===== config.mk =====
export PLATFORM = asap7
export DESIGN_NAME = multicycle_control_fsm
export DESIGN_NICKNAME = d
export VERILOG_FILES = /design/src/rtl/multicycle_control_fsm.sv
export SDC_FILE = /design/constraint.sdc
export NUM_CORES = 1
export LEC_CHECK = 0
export ABC_CLOCK_PERIOD_IN_PS = 440
export BUFFER_PORTS_ARGS = -buffer_cell BUFx2_ASAP7_75t_R
export CORE_MARGIN = 1
export CORE_UTILIZATION = 50
export CORNER = WC
export CTS_BUF_LIST = BUFx2_ASAP7_75t_R
export DETAILED_ROUTE_END_ITERATION = 8
export MAX_ROUTING_LAYER = M5
export PLACE_DENSITY = 0.8
export SYNTH_ARGS = -nofsm -noshare
export SYNTH_HDL_FRONTEND = slang
export SYNTH_SLANG_ARGS = --single-unit

===== constraint.sdc =====
# times in ps, capacitances in fF
create_clock -name clk -period 440 [get_ports clk]
set_input_delay 44 -clock clk [delete_from_list [all_inputs] [get_ports clk]]
set_output_delay 44 -clock clk [all_outputs]
set_load 2 [all_outputs]

===== src/rtl/multicycle_control_fsm.sv =====
// Multicycle RISC-V control unit: sequences fetch/decode/execute/memory/writeback
// and drives ALU control, datapath selects and write enables.
module multicycle_control_fsm #(
  parameter bit ILLEGAL_TRAP = 1'b0
) (
  input  logic       clk,
  input  logic       rst,
  input  logic [6:0] op,
  input  logic [2:0] funct3,
  input  logic       funct7b5,
  input  logic       FlagZ,
  output logic       PCWrite,
  output logic       AdrSrc,
  output logic       MemWrite,
  output logic       IRWrite,
  output logic       RegWrite,
  output logic [1:0] ResultSrc,
  output logic [1:0] ULASrcA,
  output logic [1:0] ULASrcB,
  output logic [2:0] ULAcontrol,
  output logic       IllegalOp,
  output logic [3:0] state
);

  localparam logic [6:0] OP_LW   = 7'b0000011;
  localparam logic [6:0] OP_SW   = 7'b0100011;
  localparam logic [6:0] OP_R    = 7'b0110011;
  localparam logic [6:0] OP_I    = 7'b0010011;
  localparam logic [6:0] OP_BEQ  = 7'b1100011;
  localparam logic [6:0] OP_JAL  = 7'b1101111;

  typedef enum logic [3:0] {
    S_FETCH    = 4'd0,
    S_DECODE   = 4'd1,
    S_MEMADR   = 4'd2,
    S_MEMREAD  = 4'd3,
    S_MEMWB    = 4'd4,
    S_MEMWRITE = 4'd5,
    S_EXECUTER = 4'd6,
    S_ALUWB    = 4'd7,
    S_EXECUTEI = 4'd8,
    S_JAL      = 4'd9,
    S_BEQ      = 4'd10,
    S_HALT     = 4'd11
  } state_t;

  state_t     state_q;
  logic [1:0] alu_op;
  logic       op_known;

  assign op_known = (op == OP_LW) || (op == OP_SW) || (op == OP_R) ||
                    (op == OP_I) || (op == OP_BEQ) || (op == OP_JAL);
  assign state    = state_q;

  // State register with next-state selection; reset returns to FETCH
  always_ff @(posedge clk) begin
    if (rst) begin
      state_q <= S_FETCH;
    end else begin
      case (state_q)
        S_FETCH:    state_q <= S_DECODE;
        S_DECODE: begin
          case (op)
            OP_LW, OP_SW: state_q <= S_MEMADR;
            OP_R:         state_q <= S_EXECUTER;
            OP_I:         state_q <= S_EXECUTEI;
            OP_BEQ:       state_q <= S_BEQ;
            OP_JAL:       state_q <= S_JAL;
            default:      state_q <= ILLEGAL_TRAP ? S_HALT : S_FETCH;
          endcase
        end
        S_MEMADR:   state_q <= (op == OP_LW) ? S_MEMREAD : S_MEMWRITE;
        S_MEMREAD:  state_q <= S_MEMWB;
        S_MEMWB:    state_q <= S_FETCH;
        S_MEMWRITE: state_q <= S_FETCH;
        S_EXECUTER: state_q <= S_ALUWB;
        S_EXECUTEI: state_q <= S_ALUWB;
        S_ALUWB:    state_q <= S_FETCH;
        S_JAL:      state_q <= S_ALUWB;
        S_BEQ:      state_q <= S_FETCH;
        S_HALT:     state_q <= S_HALT;
        default:    state_q <= S_FETCH;
      endcase
    end
  end

  // Moore decode of selects/enables; BEQ takes PCWrite from FlagZ, reset masks enables
  always_comb begin
    PCWrite   = 1'b0;
    AdrSrc    = 1'b0;
    MemWrite  = 1'b0;
    IRWrite   = 1'b0;
    RegWrite  = 1'b0;
    ResultSrc = 2'b00;
    ULASrcA   = 2'b00;
    ULASrcB   = 2'b00;
    alu_op    = 2'b00;
    IllegalOp = 1'b0;
    if (rst) begin
      ResultSrc = 2'b10;
      ULASrcB   = 2'b10;
    end else begin
      case (state_q)
        S_FETCH: begin
          IRWrite   = 1'b1;
          PCWrite   = 1'b1;
          ULASrcB   = 2'b10;
          ResultSrc = 2'b10;
        end
        S_DECODE: begin
          ULASrcA   = 2'b01;
          ULASrcB   = 2'b01;
          IllegalOp = ~op_known;
        end
        S_MEMADR: begin
          ULASrcA = 2'b10;
          ULASrcB = 2'b01;
        end
        S_MEMREAD: begin
          AdrSrc = 1'b1;
        end
        S_MEMWB: begin
          ResultSrc = 2'b01;
          RegWrite  = 1'b1;
        end
        S_MEMWRITE: begin
          AdrSrc   = 1'b1;
          MemWrite = 1'b1;
        end
        S_EXECUTER: begin
          ULASrcA = 2'b10;
          alu_op  = 2'b10;
        end
        S_EXECUTEI: begin
          ULASrcA = 2'b10;
          ULASrcB = 2'b01;
          alu_op  = 2'b10;
        end
        S_ALUWB: begin
          RegWrite = 1'b1;
        end
        S_JAL: begin
          ULASrcA = 2'b01;
          ULASrcB = 2'b10;
          PCWrite = 1'b1;
        end
        S_BEQ: begin
          ULASrcA = 2'b10;
          alu_op  = 2'b01;
          PCWrite = FlagZ;
        end
        S_HALT: begin
          ResultSrc = 2'b10;
          ULASrcB   = 2'b10;
        end
        default: begin
        end
      endcase
    end
  end

  // ALU operation decode; subtract only for R-type with funct7[5] set
  always_comb begin
    ULAcontrol = 3'b000;
    case (alu_op)
      2'b01: ULAcontrol = 3'b001;
      2'b10: begin
        case (funct3)
          3'b000:  ULAcontrol = (funct7b5 & op[5]) ? 3'b001 : 3'b000;
          3'b010:  ULAcontrol = 3'b101;
          3'b110:  ULAcontrol = 3'b011;
          3'b111:  ULAcontrol = 3'b010;
          default: ULAcontrol = 3'b000;
        endcase
      end
      default: ULAcontrol = 3'b000;
    endcase
  end

endmodule


==> out/results.ini, run 1 <==
[status]
status=finished clean

[finish]
finalNonFillerCells=148
final_nets=134
largest_reg_flops=4
finalInstanceArea_um2=12.5
layout_commonest_cell=BUFx2
nFillCells=104
antenna_cells=0
final_layout_size_suffix_gt1_frac=0.559
layout_common_cells=BUFx2, AND3x1, INVx1
syn_to_final_growth_pct=31.7
final_core_util=0.717

[critical_path]
worstPathRequired_ps=396
reg2reg_from=state[3]$_SDFF_PP0_
crit_type=reg -> out
critPathLaunch=state[2]$_SDFF_PP0_
cp-start-kind=flip-flop
cp-end-kind=output pin
crit_arrival_ps=371
cp_max_fo=10

[drt]
dr.pass1.iters=2
drt_wl_total_um=212
num_vias=923
via_per_inst=6.24
drt_iter0_markers=26
drtAntennaViolNets=0
wire_per_inst_um=1.43
drc=0

[synthesis]
syn_area_um2=9.52
seq_area_frac_synth=0.123
yosys_warnings=1
synth_cells=85
synth_flop_cell=DFFHQNx1
synth-seq-cells=4
synth-async-reset-ratio=0
synth.distinct_cells=30
syn-num-nets=99
syn_area_per_cell_um2=0.112

[cts]
clock_path_buffers=2
clk_pin_slew_ps=14
cts_made_buffers=3
cts_setup_buffers=0
insertion_delay_ps=50
ctsHoldBuffers=0
cts_tree=done
htree_levels=1
cts_resized=0
clock_sinks=4
clk_root_buffer_cell=BUFx2

[grt]
track_usage=0.0886
grt_pass1_wl_um=361
grt_max_degree=12
gr-total-overflow=0
grt_pass1_vias=865

[die]
die_area_um2=40.5
start_util=0.544
die_h_um=6.36
fp.dieW_um=6.36
core_um2=17.5
rows=15
io_pins=33

[pwr]
vdd_drop_max_mv=0.968
power_uw=30.9
total_leakage_power_nw=170
powerDensity_mw_per_mm2=2470

[sta]
slew_viol_final=0
finalHoldViolations=0
fin_crit_sh=0.944
finalSetupViolCount=0
rsz0062_at_grt=false
timing.final.ws_setup_ps=24.7
max_freq_ghz=2.41
slew_headroom=0.648
tns_ps=0
worst_pin_slew_ps=113
whs_ps=64.7
post-route-min-period_ps=415
clock-skew-final_ps=1.87

[placement]
gp_routability_congestion=0.541
place_area_um2=12.3
dp_hpwl_um=177
portBuffers=32
dp_cells=145
place_ws_ps=80.1

[hold_path]
hold_path.class=in -> reg
hp-start=op[3]

[job]
cap_viol_max_count=0

## where the power goes
part,switching (mW),total (mW),internal (mW)
clock network,0.00320,0.00853,0.00532
logic,0.00675,0.0134,0.00652
registers,0.000140,0.00899,0.00884
## synth_stat cells (2+ instances only)
master | instances | area [um2]
AND2x2 | 5 | 0.437
DFFHQNx1 | 4 | 1.17
BUFx2 | 2 | 0.146
AOI21x1 | 2 | 0.233
AND4x1 | 4 | 0.408
NOR2x1 | 4 | 0.350
INVx2 | 2 | 0.117
OR2x2 | 2 | 0.175
AO32x1 | 3 | 0.350
AND3x1 | 9 | 0.787
OA211x2 | 3 | 0.350
XOR2x2 | 3 | 0.481
NAND2x1 | 4 | 0.350
INVx1 | 8 | 0.350
AND5x1 | 2 | 0.233
OR3x1 | 4 | 0.350
OA21x2 | 3 | 0.306
BUFx3 | 2 | 0.175
OA31x2 | 2 | 0.437
AND4x2 | 3 | 0.350
AO21x1 | 5 | 0.437
## critical path: stages, from the launching register on
cell,delay (ps)
DFFHQNx1,119
INVx1,33
AND3x1,31
OA211x2,55
AO32x1,48
BUFx2,34
## cell families after synthesis
kind of cell | Yosys count | synth area share
simple gates | 41 | 0.432
xor+xnor | 4 | 0.0674
compound gates | 18 | 0.222
fa+ha+maj | 1 | 0.0138
flops | 4 | 0.123
buf+inv | 17 | 0.142
## final timing paths
check	slack, ps	cells after the start	end
worst max-delay path	25	5	ULAcontrol[0]
worst min-delay path	65	3	state[0]$_SDFF_PP0_
worst max register to register	91	4	state[1]$_SDFF_PP0_
worst min register to register	163	3	state[0]$_SDFF_PP0_
## layout make-up
| type | instances | area [um2] | share of cell area |
|---|---|---|---|
| repair buffers | 36 | 2.62 | 0.209 |
| clock buffers | 3 | 0.219 | 0.0174 |
| well taps | 30 | 0.875 | 0.0698 |
| flip-flops and latches | 4 | 1.17 | 0.0930 |
| inverters | 11 | 0.656 | 0.0523 |
| multi-input cells | 64 | 7.00 | 0.558 |
## layer usage
| metal | GRT usage | routed length (um) | vias up |
|---|---|---|---|
| M7 | - | 0 | - |
| M6 | - | 0 | 0 |
| M5 | 0.0459 | 16 | 0 |
| M4 | 0.0163 | 18 | 24 |
| M3 | 0.127 | 101 | 63 |
| M2 | 0.146 | 75 | 460 |
| M1 | - | - | 376 |
(Power assumes the default switching activity.)
==> inputs of run 2 (changes only) <==
- ABC_AREA: unset -> 1
==> run 2 against run 1 <==
The flow now finishes with violations (negative setup slack). Hold slack better by 21 ps. Clock-buffer cell count unchanged. Die area up 1.4%. Largest power group unchanged.
==> out/results.ini, run 2 <==
[drt]
drt_iter0_markers=1  ; -96%
drtAntennaViolNets=0  ; unchanged
drt_wl_total_um=258  ; +22%
wire_per_inst_um=1.45  ; +1.2%
drc=0  ; unchanged
num_vias=1003  ; +8.7%
via_per_inst=5.63  ; -9.6%
dr.pass1.iters=3  ; +1

[critical_path]
cp_slowest_stage_delay_ps=113  ; -6 ps
worstPathRequired_ps=396  ; about the same
cp-end-kind=output pin
cp_num_buf_inv=3  ; +1
crit_path_top_delay_cell=DFFHQNx1
cp_cell_sequence=NAND2x2, INVx4, NAND2x2, INVx2, OR3x2, AO21x2, BUFx6f
cp_common_cell=NAND2x2
crit_arrival_ps=396  ; +25 ps
cp-start-kind=flip-flop
cp_max_fo=4  ; -6
crit_type=reg -> out
cpLargestDelayFamily=simple AND/OR/NAND/NOR gates

[hold_path]
hold_path.class=in -> reg

[synthesis]
synth_area_leaders=NOR2x1, NAND2x1, DFFHQNx1
yosysMostFrequentCell=NOR2x1
syn_area_um2=9.71  ; +2.0%
yosys_warnings=1  ; unchanged
synth_common_cells=NOR2x1, NAND2x1, INVx1
synth_cells=95  ; +12%
syn_area_per_cell_um2=0.102  ; -8.8%
syn-num-nets=109  ; +10%
seq_area_frac_synth=0.120  ; -0.00239
synth_area_leader_cell=NOR2x1
synth-seq-cells=4  ; unchanged
synth_flop_cell=DFFHQNx1
netlist.area_leader.share=0.144  ; +0.0216
synth-async-reset-ratio=0  ; unchanged
synth.distinct_cells=26  ; -13%

[sta]
fin_crit_sh=1.00  ; +0.0571
post-route-min-period_ps=440  ; +25.1 ps
max_freq_ghz=2.27  ; -5.7%
finalHoldViolations=0  ; unchanged
finalSetupViolCount=1  ; +1
clock-skew-final_ps=1.86  ; -0.0144 ps
slew_viol_final=0  ; unchanged
slew_headroom=0.684  ; +0.0357
timing.final.ws_setup_ps=-0.446  ; -25.1 ps
rsz0062_at_grt=true
whs_ps=85.8  ; +21.1 ps
worst_pin_slew_ps=101  ; -11.4 ps

[cts]
insertion_delay_ps=48  ; -2 ps
clk_pin_slew_ps=14  ; about the same
clock_path_buffers=2  ; unchanged
cts_made_buffers=3  ; unchanged
clock_sinks=4  ; unchanged
ctsHoldBuffers=0  ; unchanged
htree_levels=1  ; unchanged
clk_root_buffer_cell=BUFx2
cts_tree=done

[pwr]
vdd_drop_max_mv=0.619  ; -36%
powerDensity_mw_per_mm2=2080  ; -16%
total_leakage_power_nw=219  ; +28%

[finish]
finalInstanceArea_um2=14.9  ; +19%
final_layout_size_suffix_gt1_frac=0.555  ; -0.00453
antenna_cells=0  ; unchanged
multi_input_area_um2=7.68  ; +9.8%
nFillCells=107  ; +2.9%
layout_commonest_cell=BUFx2
final_nets=162  ; +21%
layout_common_cells=BUFx2, NAND2x1, NOR2x1
syn_to_final_growth_pct=53.3
largest_reg_flops=4  ; unchanged
regArea_um2=1.18  ; +1.2%

[die]
fp.dieW_um=6.41  ; +0.68%
start_util=0.514  ; -0.0303
core_um2=18.9  ; +8.0%
die_area_um2=41.0  ; +1.4%
rows=16  ; +1
die_h_um=6.41  ; +0.68%
io_pins=33  ; unchanged

[status]
status=complete, but fails checks
violations=negative setup slack

[placement]
place_area_um2=12.9  ; +4.7%
gp_routability_congestion=0.529  ; -2.3%
dp_hpwl_um=192  ; +8.5%
portBuffers=32  ; unchanged

[grt]
gr-total-overflow=0  ; unchanged
track_usage=0.0949  ; +0.00636
grt_pass1_wl_um=404  ; +12%
grt_max_degree=7  ; -5
grt_pass1_vias=993  ; +15%

[job]
cap_viol_max_count=0  ; unchanged

run 2: changes by cell type after synthesis, sizes merged, moves of 4 or more:
cell | before | now
AND3 | 9 | 5
AND4 | 7 | 2
AO21 | 5 | 1
BUF | 6 | 2
INV | 11 | 17
NAND2 | 4 | 17
NOR2 | 4 | 17
OAI21 | 0 | 4
run 2: path summary, 6_finish.rpt:
path	start	end	slack, ps	depth (start not counted)
setup / recovery	state[2]$_SDFF_PP0_	ULASrcB[1]	-0.4	7
hold / removal	op[4]	state[3]$_SDFF_PP0_	86	5
setup reg to reg	state[1]$_SDFF_PP0_	state[2]$_SDFF_PP0_	56	8
hold reg to reg	state[0]$_SDFF_PP0_	state[0]$_SDFF_PP0_	171	4
run 2: kinds of logic (layout without fill, tap and decap cells):
group,after synthesis,count (layout),synth area share
adders and majority gates,1,1,0.0135
AOI/OAI and AO/OA,15,15,0.183
DFF,4,4,0.120
buffers and inverters,19,70,0.113
and+or+nand+nor,56,56,0.571
run 2: power by group:
part / leakage (nW) / internal (mW) / switching, mW / total [mW]
Clock: 2.83 / 0.00532 / 0.00292 / 0.00825
Sequential: 11.0 / 0.00881 / 0.000165 / 0.00898
Combinational: 205 / 0.00603 / 0.00743 / 0.0137
Total: 219 / 0.0202 / 0.0105 / 0.0309
run 2: area by class of cell:
cell class | instances | share of cell area
Multi-Input combinational cell | 72 | 0.516
Sequential cell | 4 | 0.0793
Timing Repair Buffer | 50 | 0.262
Inverter | 17 | 0.0656
Clock buffer | 3 | 0.0147
Tap cell | 32 | 0.0627
run 2: tightest hold or removal path: cells and delay by family:
family | cells | cell delay, ps
buffers and inverters | 1 | 31
AND/OR/NAND/NOR | 2 | 40
AO/OA/AOI/OAI | 2 | 36
run 2: routing by layer:
metal  wire length (um)  vias up  GRT usage
M1                    -      407          -
M2                   87      510      0.143
M3                  139       71      0.167
M4                   23       15     0.0214
M5                    7        0     0.0178
M6                    0        0          -
M7                    0        -          -
run 2: what timing repair did:
| action | CTS | global route |
|---|---|---|
| pin swaps | 2 | 4 |
| gates resized for setup | 3 | 6 |
| setup endpoints to repair | 5 | 7 |
| endpoints found under the hold margin | 0 | 0 |
| gates cloned | 0 | 0 |
| setup buffers | 10 | 7 |
run 2: metrics by stage:
stage | util | instances | setup slack, ps | TNS, ps | total power, mW
floorplan | - | 95 | 67.8 | 0 | 0.0170
global placement | 0.683 | 158 | 36.2 | 0 | 0.0210
detailed placement | 0.683 | 158 | 34.4 | 0 | 0.0212
CTS | 0.745 | 171 | 0.897 | 0 | 0.0303
global route | 0.788 | 178 | -9.60 | -12.7 | 0.0317
finish | 0.788 | 178 | -0.446 | -0.446 | 0.0309
==> inputs of run 3 (changes only) <==
- CORE_MARGIN: 1 -> 1.2
==> run 3 against run 2 <==
The flow now finishes without violations. Non-clock buffer count down 3. Register-to-register slack improved by 26 ps. Combinational power is essentially flat. Global-route usage down 0.067 points. Largest cell class unchanged.
==> out/results.ini, run 3 (synthesis gave the netlist of run 2 again) <==
[hold_path]
hold_path.class=in -> reg

[critical_path]
crit_path_top_delay_cell=DFFHQNx1
cpLargestDelayFamily=buffers and inverters
crit_arrival_ps=393  ; -4 ps
cp_common_cell=NAND2x2
crit_type=reg -> out
cp-end-kind=output pin
cp_slowest_stage_delay_ps=79  ; -33 ps
cp_max_fo=3  ; -1
cp_cell_sequence=BUFx3, INVx5, NAND2x2, INVx4, NAND2x2, INVx2, OR3x2, AO21x2, BUFx6f
cp-start-kind=flip-flop
r2r_slack_ps=82  ; +26 ps
worstPathRequired_ps=396  ; about the same
cp_num_buf_inv=5  ; +2

[finish]
final_core_util=0.853  ; +0.0647
nFillCells=98  ; -8.4%
finalInstanceArea_um2=14.9  ; +0.20%
syn_to_final_growth_pct=53.6
finalNonFillerCells=173  ; -2.8%
layout_common_cells=BUFx2, NAND2x1, NOR2x1
layout_commonest_cell=BUFx2
final_nets=159  ; -1.9%
final_layout_size_suffix_gt1_frac=0.552  ; -0.00235
antenna_cells=0  ; unchanged
largest_reg_flops=4  ; unchanged

[sta]
finalHoldViolations=0  ; unchanged
fin_crit_sh=0.992  ; -0.00869
slew_headroom=0.747  ; +0.0633
worst_pin_slew_ps=80.9  ; -20.3 ps
rsz0062_at_grt=true
tns_ps=0  ; +0.446 ps
timing.final.ws_setup_ps=3.38  ; +3.83 ps
whs_ps=89.8  ; +3.98 ps
max_freq_ghz=2.29  ; +0.88%
post-route-min-period_ps=437  ; -3.83 ps
slew_viol_final=0  ; unchanged
clock-skew-final_ps=1.79  ; -0.0747 ps
finalSetupViolCount=0  ; -1

[cts]
clock_sinks=4  ; unchanged
cts_tree=done
clock_path_buffers=2  ; unchanged
insertion_delay_ps=50  ; about the same
clk_pin_slew_ps=14  ; about the same
cts_made_buffers=3  ; unchanged
htree_levels=1  ; unchanged
clk_root_buffer_cell=BUFx2

[placement]
place_area_um2=12.8  ; -0.45%
dp_hpwl_um=204  ; +5.8%
place_ws_ps=35.6  ; +1.18 ps
gp_routability_congestion=0.547  ; +3.4%
portBuffers=32  ; unchanged
dp_cells=156  ; -1.3%

[pwr]
total_leakage_power_nw=223  ; +2.2%
power_uw=31.2  ; +0.85%
vdd_drop_max_mv=0.606  ; -2.2%
powerDensity_mw_per_mm2=2090  ; +0.66%

[drt]
wl_m2_um=88  ; +1.1%
via_per_inst=5.90  ; +4.6%
dr.pass1.iters=3  ; unchanged
wire_per_inst_um=1.73  ; +19%
wl_m3_um=158  ; +14%
drt_wl_total_um=299  ; +16%
drc=0  ; unchanged
num_vias=1020  ; +1.7%
m4_length_um=34  ; +48%
drtAntennaViolNets=0  ; unchanged
drt_iter0_markers=6  ; +5

[grt]
grt_pass1_wl_um=414  ; +2.5%
gr-total-overflow=0  ; unchanged
track_usage=0.0943  ; -0.000669
grt_max_degree=7  ; unchanged
grt_pass1_vias=973  ; -2.0%

[die]
core_um2=17.5  ; -7.4%
die_area_um2=46.3  ; +13%
io_pins=33  ; unchanged
start_util=0.555  ; +0.0411
rows=15  ; -1
fp.dieW_um=6.81  ; +6.2%
die_h_um=6.81  ; +6.2%

[job]
cap_viol_max_count=0  ; unchanged

[status]
status=finished clean

[run 3: cell types whose count changed in the layout (fill, tap and decap cells not counted), sizes merged]
| cell | before | now |
|---|---|---|
| BUF | 53 | 50 |
[run 3: area by class of cell]
cell class / count / area, um2 / share of cell area
inverters: 17 / 0.977 / 0.0655
multi-input cells: 72 / 7.80 / 0.523
flip-flops and latches: 4 / 1.17 / 0.0782
clock buffers: 3 / 0.219 / 0.0147
well taps: 30 / 0.875 / 0.0587
repair buffers: 47 / 3.88 / 0.260
[run 3: final timing paths]
path / from / endpoint / cells after the start
min reg2reg: state[1]$_SDFF_PP0_ / state[3]$_SDFF_PP0_ / 6
max: state[3]$_SDFF_PP0_ / ULASrcB[1] / 9
min: op[4] / state[3]$_SDFF_PP0_ / 5
max reg2reg: state[2]$_SDFF_PP0_ / state[2]$_SDFF_PP0_ / 9
[run 3: repair_timing]
item / in CTS / in global routing
resized for setup: 1 / 9
hold buffers: 0 / 0
setup buffers: 6 / 8
endpoints found under the setup margin: 5 / 7
pin swaps: 0 / 2
[run 3: layer usage]
layer / up-vias / track usage / part of all wire
M1: 401 / - / -
M2: 511 / 0.134 / 0.29
M3: 84 / 0.165 / 0.53
M4: 24 / 0.0209 / 0.11
M5: 0 / 0.0284 / 0.057
M6: 0 / - / 0
M7: - / - / 0
[run 3: power by group]
part | internal [mW] | switching, mW
Combinational | 0.00587 | 0.00756
Clock | 0.00533 | 0.00320
Sequential | 0.00880 | 0.000185
[run 3: worst register-to-register path: stages, from the launching register on]
cell and delay (ps):
DFFHQNx1 102, BUFx6f 43, INVx3 16, NAND2x2 16, NOR2x1 24, NOR2x2 29
BUFx2 37, NAND3x1 24, NOR3x1 30, NOR2x1 19
